[config.mk]
export PLATFORM = ihp-sg13g2
export DESIGN_NAME = dmem_req_ctrl
export DESIGN_NICKNAME = d
export VERILOG_FILES = /design/src/rtl/dmem_req_ctrl_pkg.sv /design/src/rtl/dmem_addr_chk.sv /design/src/rtl/dmem_req_ctrl.sv
export SDC_FILE = /design/constraint.sdc
export NUM_CORES = 1
export LEC_CHECK = 0
export BUFFER_PORTS_ARGS = -buffer_cell sg13g2_buf_4
export CAP_MARGIN = 20
export CORE_ASPECT_RATIO = 0.75
export CORE_UTILIZATION = 30
export CTS_CLUSTER_DIAMETER = 50
export CTS_CLUSTER_SIZE = 8
export DETAILED_ROUTE_END_ITERATION = 10
export GPL_TIMING_DRIVEN = 0
export PLACE_DENSITY = 0.61
export SYNTH_ARGS = -nofsm -noshare
export SYNTH_HDL_FRONTEND = slang
export SYNTH_SLANG_ARGS = --single-unit
[constraint.sdc]
create_clock -name clk -period 1.48 [get_ports clk]
set_input_delay 0.148 -clock clk [delete_from_list [all_inputs] [get_ports clk]]
set_output_delay 0.148 -clock clk [all_outputs]
set_load 0.05 [all_outputs]
[src/rtl/dmem_req_ctrl_pkg.sv]
// Shared constants for the y86cpu data-memory request controller.
// Optional build macro used by this slice: DMEM_ALIGN_CHECK_EN.
package dmem_req_ctrl_pkg;

    localparam logic [63:0] QWORD         = 64'd8;
    localparam logic [63:0] BYTE          = 64'd1;
    localparam logic [63:0] DATA_MEM_SIZE = 64'd1024;

    localparam logic [1:0] S_IDLE   = 2'd0;
    localparam logic [1:0] S_ACCESS = 2'd1;
    localparam logic [1:0] S_RESP   = 2'd2;
    localparam logic [1:0] S_HALT   = 2'd3;

    localparam logic [2:0] STAT_ADR = 3'd3;

    // Subtraction on the constant side only, so addresses near 2^64 cannot wrap.
    function automatic logic out_of_bounds(input logic [63:0] addr,
                                           input logic [63:0] mem_size);
        return addr > (mem_size - QWORD);
    endfunction

endpackage

[src/rtl/dmem_addr_chk.sv]
// Combinational bound and alignment check producing the local address fault.
// Alignment checking is compiled in only when DMEM_ALIGN_CHECK_EN is defined.
module dmem_addr_chk
    import dmem_req_ctrl_pkg::*;
#(
    parameter logic [63:0] MEM_SIZE = DATA_MEM_SIZE,
    parameter logic [63:0] ALIGN    = 64'd8
) (
    input  logic [63:0] addr,
    output logic        fault
);

`ifdef DMEM_ALIGN_CHECK_EN
    localparam logic ALIGN_EN = 1'b1;
`else
    localparam logic ALIGN_EN = 1'b0;
`endif

    logic misaligned;

    always_comb begin
        misaligned = (addr % ALIGN) != '0;
        fault      = out_of_bounds(addr, MEM_SIZE) | (ALIGN_EN & misaligned);
    end

endmodule

[src/rtl/dmem_req_ctrl.sv]
// Memory-stage access initiator: one load/store at a time, registered response,
// sticky halt on address error. Optional macro: DMEM_ALIGN_CHECK_EN.
module dmem_req_ctrl
    import dmem_req_ctrl_pkg::*;
#(
    parameter logic [63:0] MEM_SIZE = DATA_MEM_SIZE,
    parameter logic [63:0] ALIGN    = 64'd8
) (
    input  logic        clk,
    input  logic        rst_n,
    input  logic        req_valid,
    output logic        req_ready,
    input  logic        req_write,
    input  logic [63:0] req_addr,
    input  logic [63:0] req_wdata,
    output logic        resp_valid,
    input  logic        resp_ready,
    output logic [63:0] resp_rdata,
    output logic        resp_err,
    output logic        halted,
    output logic [63:0] mem_addr,
    output logic [63:0] mem_data,
    output logic        mem_write,
    output logic [63:0] read_addr,
    input  logic [63:0] read_data,
    input  logic        dmem_err
);

    logic [1:0]  state;
    logic        wr_q;
    logic [63:0] addr_q;
    logic [63:0] data_q;
    logic        chk_fault;
    logic        fault;

    dmem_addr_chk #(
        .MEM_SIZE (MEM_SIZE),
        .ALIGN    (ALIGN)
    ) u_addr_chk (
        .addr  (addr_q),
        .fault (chk_fault)
    );

    assign fault      = dmem_err | chk_fault;
    assign req_ready  = (state == S_IDLE);
    assign resp_valid = (state == S_RESP);
    assign halted     = (state == S_HALT);
    assign mem_addr   = addr_q;
    assign read_addr  = addr_q;
    assign mem_data   = data_q;
    // The store is suppressed in the same cycle the fault is seen.
    assign mem_write  = (state == S_ACCESS) & wr_q & ~fault;

    always_ff @(posedge clk) begin
        if (!rst_n) begin
            state      <= S_IDLE;
            wr_q       <= 1'b0;
            addr_q     <= '0;
            data_q     <= '0;
            resp_rdata <= '0;
            resp_err   <= 1'b0;
        end else begin
            case (state)
                S_IDLE: begin
                    if (req_valid) begin
                        wr_q   <= req_write;
                        addr_q <= req_addr;
                        data_q <= req_wdata;
                        state  <= S_ACCESS;
                    end
                end
                S_ACCESS: begin
                    resp_err   <= fault;
                    resp_rdata <= (wr_q | fault) ? '0 : read_data;
                    state      <= S_RESP;
                end
                S_RESP: begin
                    if (resp_ready) begin
                        state <= resp_err ? S_HALT : S_IDLE;
                    end
                end
                default: begin
                    state <= S_HALT;
                end
            endcase
        end
    end

endmodule
==> reports/results.txt, run 1 <==
crit-path cells: nor4_2 -> nand4_1 -> buf_2 -> buf_1 -> nor4_2 -> and3_1 -> buf_8
most instantiated library cell after synthesis: dfrbpq_1
Crit path largest cell delay: 0.23 ns
DR vias/cell: 4.92
Initial DRT Pass Iterations: 4
number of port buffers: 457
Metal4 WL post-DR: 486 um
max-fanout violation count: 1
YS warnings: 1
Avg Cell Area, Syn: 19.1 um2
grt Metal3 use: 16.1%
# diodes: 0
Longest Clk Path Bufs: 3
Finished Cell Area: 29200 um2
Yosys cell types: 25
Peak Freq: 577 MHz
Final ANT Viol Nets: 0
final setup TNS: -4.99 ns
Worst Max-Slew Pin Slew: 0.264 ns
max-slew violations: 0
maximum fanout along the worst path: 2
Slew headroom: 89.5%
Die Ht: 242 um
unrepaired setup endpoints after global routing: true
share of cells above drive strength 1: 34.7%
area of the mapped netlist: 17100 um2
CP Capture Type: output port
Metal3 Wirelength: 25.6 mm
Initial Utilization: 30.4%
hold_ws: 0.0338 ns
FILL cells: 3098
Worst Slack Setup Final: -0.252 ns
worst skew pair latency: 0.37 ns
# DRC: 0
final WL: 54.2 mm
final hold vios: 0
placed inst area: 25600 um2
vias: 8572
final setup fails: 62
failing checks: fanout limit, setup timing
top cell type's share of synthesized area: 56.2%
DRT Metal2 WL: 28.0 mm
slowest stage cell on the critical path: nor4_2
flops & latches, synth: 196
Inserted Clock Buffers: 49
clock root cell: buf_8
H-tree levels: 5
synth cell count leaders: dfrbpq_1 (196), and2_1 (131), mux2_1 (129), buf_1 (103), nor2b_1 (68)
GP Congestion: 0.618
sequential element share of the synthesized area: 56.2%
hpwl dp: 44.2 mm
Most Used Layer, Global Route: Metal2
well-tap cell count: 0
first-pass GRT wire length: 77.3 mm
remaining global-route overflow: 0
post-layout power: 15.1 mW
Register Area: 9620 um2
top cells by area, synth: dfrbpq_1 (56%), mux2_1 (14%), and2_1 (7.0%)
outcome: finished, violations left
clk_skew: 0.00486 ns
dpl cells: 1615
cell row count: 54
CP required: 1.33 ns
part of the cycle the worst path needs: 117%
LEAKAGE: 1960 nW
Max Cap Viol: 0
vias in the first global route: 9445
Buf+Inv Stages, Crit Path: 3
ys flop type: dfrbpq_1
worst endpoint data arrival time: 1.58 ns
non-filler cells, final: 1743
PD cells: 519 nW/um2
largest net degree at the start of global routing: 17
I/O pin total: 459
Setup crit start kind: flop
Iter 0 DRT Violations: 400
Die Wd: 311 um
P&R area growth vs syn: 70.8%
Synth area leader: dfrbpq_1
WL per Instance: 31.1 um
die area: 75100 um2
antenna violations before repair: 0
cell family with most CP delay: simple AND/OR/NAND/NOR gates
cells after synthesis: 893
Final Critical Period: 1.73 ns
VDD IR max: 7290 uV
CTS sink count: 196
core area: 56100 um2
Metal2 Use GR: 21.4%
Layout Nets: 1939
cell mode on critical path: nor4_2
clk slew on worst S/H paths: 0.03 ns
gr usage total: 9.25%
Metal4 Use GR: 0.0402%
critical path type: flop to output port
multi-input logic area: 6330 um2
CTS tree: done
HP Class: primary input to flop
==> cells by family (layout without fill, tap and decap cells) <==
| kind of cell | after synthesis | after routing | share of synthesized area (%) |
|---|---|---|---|
| and+or+nand+nor | 357 | 357 | 19.2 |
| other | 1 | 196 | 0.0425 |
| AOI/OAI and AO/OA | 69 | 69 | 3.68 |
| buffers and inverters | 141 | 796 | 7.17 |
| DFF | 196 | 196 | 56.2 |
| muxes | 129 | 129 | 13.7 |
==> tightest hold or removal path: stages <==
cell and delay (ns):
buf_4 0.06, mux2_1 0.10, and2_1 0.07
==> area by class of cell <==
class / instances / area share, %
sequential: 196 / 33.0
timing repair buffer: 606 / 30.6
multi-input combinational: 555 / 21.7
clock buffer: 49 / 5.15
tie: 196 / 4.87
buffer: 136 / 4.68
clock inverter: 4 / 0.0746
inverter: 1 / 0.0187
==> sequential cells by signal, indices dropped and copies added (netlist names) <==
signal and cells:
mem_addr 64, mem_data 64, resp_rdata 64, state 2
resp_err 1, wr_q 1
==> report_power, final <==
part	switching, mW	internal, mW
registers	0.147	7.48
clock network	1.69	3.22
logic	1.29	1.32
total	3.13	12.0
==> per-layer routing <==
layer | vias up | share of wire (%)
Metal3 | 84 | 47
Metal4 | 6 | 0.90
Metal1 | 4634 | -
Metal2 | 3848 | 52
Metal5 | - | 0.081
==> placed cells by master, fill, tap and decap left out, types with 48 or more instances in the layout <==
cell type and count:
and2_1 131, buf_1 169, buf_4 463, buf_8 48, dfrbpq_1 188, mux2_1 129
nand2_1 66, nand4_1 66, nor2b_1 68, o21ai_1 65, tiehi 196
==> path summary, 6_finish.rpt <==
check / start / end / slack, ns / cells past startpoint
setup reg to reg: mem_addr[58]$_SDFFE_PN0P_ / resp_err$_SDFFE_PN0P_ / -0.24 / 15
hold / removal: req_wdata[63] / mem_data[63]$_SDFFE_PN0P_ / 0.03 / 3
hold reg to reg: resp_rdata[41]$_SDFFE_PN0P_ / resp_rdata[41]$_SDFFE_PN0P_ / 0.28 / 2
setup / recovery: mem_addr[58]$_SDFFE_PN0P_ / mem_write / -0.25 / 7
==> through the flow <==
| stage | setup WS [ns] | utilization (%) |
|---|---|---|
| 2_1_floorplan | 0.198 | - |
| 3_3_place_gp | -0.206 | 44.8 |
| 3_5_place_dp | -0.589 | 45.7 |
| 4_1_cts | -0.288 | 50.5 |
| 5_1_grt | -0.403 | 52.0 |
| 6_report | -0.252 | 52.0 |
==> repair_timing <==
item | in CTS | in global routing
hold buffers | 25 | 9
endpoints found under the hold margin | 25 | 9
pin swaps | 18 | 65
resized for setup | 76 | 65
setup buffers | 29 | 20
setup endpoints to repair | 128 | 144
(Power assumes the default switching activity.)
==> run 2, diff against run 1 <==
- CORE_UTILIZATION: 30 -> 45
- PLACE_DENSITY: 0.61 -> 0.83
==> reports/results.txt, run 2 (same netlist as run 1, synthesis figures left out) <==
clock root cell: buf_8
outcome: finished, violations left
placed inst area: 25600 um2
I/O pin total: 459
P&R area growth vs syn: 64.3%
antenna violations before repair: 0
Setup crit start kind: flop
Layout Nets: 1889
final setup TNS: -0.227 ns
vias in the first global route: 9211
max-slew violations: 0
CP required: 1.33 ns
worst setup path startpoint: mem_addr[50]$_SDFFE_PN0P_
Die Wd: 260 um
Worst R2R Setup Slack: 0 ns
multi-input logic area: 6380 um2
Max Cap Viol: 0
HP Class: primary input to flop
DR vias/cell: 5.21
critical path endpoint: mem_write
LEAKAGE: 866 nW
worst skew pair latency: 0.37 ns
Peak Freq: 586 MHz
max-fanout violation count: 1
number of port buffers: 457
clk slew on worst S/H paths: 0.03 ns
final core occ: 75.1%
final setup fails: 2
Final ANT Viol Nets: 0
most common cell after layout, fill and taps aside: buf_4
share of cells above drive strength 1: 36.4%
VDD IR max: 19600 uV
unrepaired setup endpoints after global routing: true
# diodes: 0
cell row count: 44
CP Capture Type: output port
Worst Max-Slew Pin Slew: 0.260 ns
Iter 0 DRT Violations: 511
final hold vios: 0
hold_ws: 0.0284 ns
part of the cycle the worst path needs: 115%
Metal3 Wirelength: 23.2 mm
final WL: 52.9 mm
hpwl dp: 42.3 mm
Final Critical Period: 1.71 ns
Die Ht: 204 um
Longest Clk Path Bufs: 3
worst endpoint data arrival time: 1.56 ns
die area: 53000 um2
core area: 37400 um2
first-pass GRT wire length: 75.1 mm
CTS sink count: 196
remaining global-route overflow: 0
CTS tree: done
Metal4 WL post-DR: 1.63 mm
well-tap cell count: 0
worst r2r src: mem_addr[50]$_SDFFE_PN0P_
most frequent cells in the layout: buf_4 (461), tiehi (196), dfrbpq_1 (171), buf_1 (160), and2_1 (131)
worst-case reg-to-reg path depth: 8
Finished Cell Area: 28100 um2
Register Area: 9650 um2
clk_skew: 0.00747 ns
H-tree levels: 5
Worst Slack Setup Final: -0.225 ns
R2R Path End: resp_rdata[15]$_SDFFE_PN0P_
DRT Metal2 WL: 28.1 mm
critical path type: flop to output port
maximum fanout along the worst path: 4
Slew headroom: 89.6%
GP Congestion: 0.642
# DRC: 0
gr usage total: 12.6%
Inserted Clock Buffers: 49
WL per Instance: 31.3 um
largest net degree at the start of global routing: 17
vias: 8814
Initial Utilization: 45.7%
PD cells: 531 nW/um2
FILL cells: 1522
Initial DRT Pass Iterations: 4
failing checks: fanout limit, setup timing
run 2: critical path, stage by stage, from the launching register on:
cell and delay, ns:
dfrbpq_1 0.22, nor4_2 0.16, nand4_1 0.14, buf_2 0.13, buf_2 0.08, nor4_2 0.08
buf_2 0.12, and3_1 0.15, buf_8 0.10
run 2: repair_timing:
item / 4_1_cts / 5_1_grt
endpoints found under the hold margin: 0 / 3
endpoints found under the setup margin: 127 / 85
hold buffers: 0 / 3
resized for setup: 63 / 49
pin swaps: 15 / 65
setup buffers: 11 / 13
run 2: area by class of cell:
| type | instances | area share, % |
|---|---|---|
| Clock buffer | 49 | 5.36 |
| Tie cell | 196 | 5.07 |
| Multi-Input combinational cell | 555 | 22.7 |
| Sequential cell | 196 | 34.4 |
| Inverter | 1 | 0.0194 |
| Clock inverter | 4 | 0.0776 |
| Timing Repair Buffer | 554 | 27.7 |
| Buffer | 138 | 4.67 |
run 2: worst min-delay path by stage:
| stage | to | cells after the start | from | slack (ns) |
|---|---|---|---|---|
| after floorplan | state[1]$_SDFFE_PN0P_ | 3 | resp_ready | 0.32 |
| after global placement | resp_rdata[59]$_SDFFE_PN0P_ | 2 | resp_rdata[59]$_SDFFE_PN0P_ | 0.27 |
| after detailed placement | resp_rdata[60]$_SDFFE_PN0P_ | 2 | resp_rdata[60]$_SDFFE_PN0P_ | 0.28 |
| after CTS | resp_rdata[57]$_SDFFE_PN0P_ | 4 | read_data[57] | 0.006 |
| after global routing | resp_rdata[35]$_SDFFE_PN0P_ | 4 | read_data[35] | 0.002 |
| final | resp_rdata[57]$_SDFFE_PN0P_ | 4 | read_data[57] | 0.03 |
run 2: layer usage:
metal | up-vias | share of wire, % | GRT usage, %
Metal5 | - | 0.055 | 0
Metal2 | 3996 | 53 | 31.4
Metal4 | 10 | 3.1 | 0.0904
Metal3 | 272 | 44 | 20.3
Metal1 | 4536 | - | -
run 2: through the flow:
stage	total power, mW	setup WS [ns]	instances
after floorplan	9.01	0.198	1088
after global placement	9.92	-0.155	1545
after detailed placement	10.0	-0.463	1615
after CTS	14.9	-0.247	1678
after global routing	15.3	-0.305	1693
final	14.9	-0.225	1693
run 2: where the power goes:
| part | switching, mW | internal (mW) |
|---|---|---|
| Combinational | 1.27 | 1.17 |
| Sequential | 0.150 | 7.49 |
| Clock | 1.62 | 3.22 |
==> run 3, diff against run 2 <==
- CORE_UTILIZATION: 45 -> 38
- PLACE_DENSITY: 0.83 -> 0.73
==> reports/results.txt, run 3 (same netlist as run 1, synthesis figures left out) <==
Die Ht: 219 um
LEAKAGE: 1250 nW
critical path endpoint: mem_addr[56]$_SDFFE_PN0P_
final core occ: 64.2%
antenna violations before repair: 0
worst endpoint data arrival time: 2.09 ns
Max Cap Viol: 0
Most Used Layer, Global Route: Metal2
worst skew pair latency: 0.37 ns
CTS tree: done
Worst R2R Setup Slack: -0.35 ns
most common cell after layout, fill and taps aside: buf_4
R2R Path End: mem_addr[56]$_SDFFE_PN0P_
P&R area growth vs syn: 66.6%
Worst Hold Depth: 4
gr usage total: 11.3%
final setup fails: 63
Metal4 Use GR: 0.0698%
Inserted Clock Buffers: 49
HP Class: primary input to flop
remaining global-route overflow: 0
Peak Freq: 547 MHz
clk_skew: 0.00971 ns
final hold vios: 0
worst setup path startpoint: mem_addr[56]$_SDFFE_PN0P_
worst-case reg-to-reg path depth: 22
Setup crit start kind: flop
Longest Clk Path Bufs: 3
hpwl dp: 44.0 mm
clk slew on worst S/H paths: 0.03 ns
Layout Nets: 1916
part of the cycle the worst path needs: 124%
final setup TNS: -3.33 ns
maximum fanout along the worst path: 3
PD cells: 525 nW/um2
# diodes: 0
die area: 61200 um2
max-slew violations: 0
CP Capture Type: flop
VDD IR max: 5610 uV
Metal2 Use GR: 27.0%
Initial Utilization: 38.5%
most frequent cells in the layout: buf_4 (467), tiehi (196), buf_1 (185), dfrbpq_1 (176), and2_1 (131)
vias: 8654
Slew headroom: 86.7%
failing checks: fanout limit, setup timing
first-pass GRT wire length: 77.2 mm
share of cells above drive strength 1: 35.6%
CTS sink count: 196
unrepaired setup endpoints after global routing: true
well-tap cell count: 0
max-fanout violation count: 1
Final ANT Viol Nets: 0
final WL: 53.7 mm
grt Metal3 use: 18.9%
WL per Instance: 31.2 um
clock root cell: buf_8
Initial DRT Pass Iterations: 4
DR vias/cell: 5.03
Die Wd: 280 um
worst r2r src: mem_addr[56]$_SDFFE_PN0P_
GP Congestion: 0.624
hold_ws: 0.0323 ns
worst slack at placement: -0.435 ns
# DRC: 0
vias in the first global route: 9338
largest net degree at the start of global routing: 17
H-tree levels: 5
CP required: 1.74 ns
I/O pin total: 459
Worst Slack Setup Final: -0.349 ns
number of port buffers: 457
Iter 0 DRT Violations: 348
Final Critical Period: 1.83 ns
cell row count: 48
Worst Max-Slew Pin Slew: 0.334 ns
critical path type: flop to flop
core area: 44300 um2
post-layout power: 15.0 mW
outcome: finished, violations left
-- run 3: worst max-delay path, stage by stage, from the launching register on --
cell      delay [ns]
dfrbpq_2        0.19
buf_1           0.07
buf_1           0.07
buf_1           0.06
buf_1           0.06
buf_1           0.06
buf_1           0.07
buf_1           0.07
buf_1           0.06
buf_1           0.06
buf_1           0.06
buf_1           0.06
buf_1           0.06
buf_1           0.07
buf_1           0.06
buf_1           0.06
buf_1           0.07
buf_1           0.08
buf_1           0.07
buf_1           0.07
buf_1           0.07
mux2_1          0.11
and2_1          0.09
-- run 3: layout make-up --
cell class              count  area (um2)
plain buffers             132        1050
clock buffers              49        1500
clock inverters             4        21.8
fillers                  2209       15900
inverters                   1        5.44
multi-input cells         555        6360
flip-flops and latches    196        9640
tie cells                 196        1420
repair buffers            587        8460
-- run 3: through the flow --
stage	instances	instance area, um2
2_1_floorplan	1088	18500
3_3_place_gp	1545	25100
3_5_place_dp	1615	25600
4_1_cts	1698	28200
5_1_grt	1720	28500
6_report	1720	28500
-- run 3: how the worst min path moves through the flow --
stage | end | slack, ns | start
after global placement | resp_rdata[6]$_SDFFE_PN0P_ | 0.27 | resp_rdata[6]$_SDFFE_PN0P_
after detailed placement | resp_rdata[37]$_SDFFE_PN0P_ | 0.28 | resp_rdata[37]$_SDFFE_PN0P_
after floorplan | state[1]$_SDFFE_PN0P_ | 0.32 | resp_ready
after global routing | mem_data[6]$_SDFFE_PN0P_ | 0.001 | req_wdata[6]
final | resp_rdata[23]$_SDFFE_PN0P_ | 0.03 | read_data[23]
after CTS | resp_rdata[7]$_SDFFE_PN0P_ | 0.003 | read_data[7]
-- run 3: power breakdown --
| group | switching, mW | total, mW | internal [mW] |
|---|---|---|---|
| Clock | 1.67 | 4.88 | 3.22 |
| Combinational | 1.26 | 2.43 | 1.17 |
| Sequential | 0.156 | 7.64 | 7.49 |
| Total | 3.08 | 15.0 | 11.9 |
-- run 3: timing repair --
action,CTS,global route
setup buffers,36,29
gates resized for setup,118,28
pin swaps,64,25
hold endpoints to repair,0,2
hold buffers,0,2
setup endpoints to repair,126,130
-- run 3: routing by layer --
layer	vias to the layer above	routed length (um)
Metal5	-	109
Metal1	4597	-
Metal3	164	24400
Metal4	8	864
Metal2	3885	28300
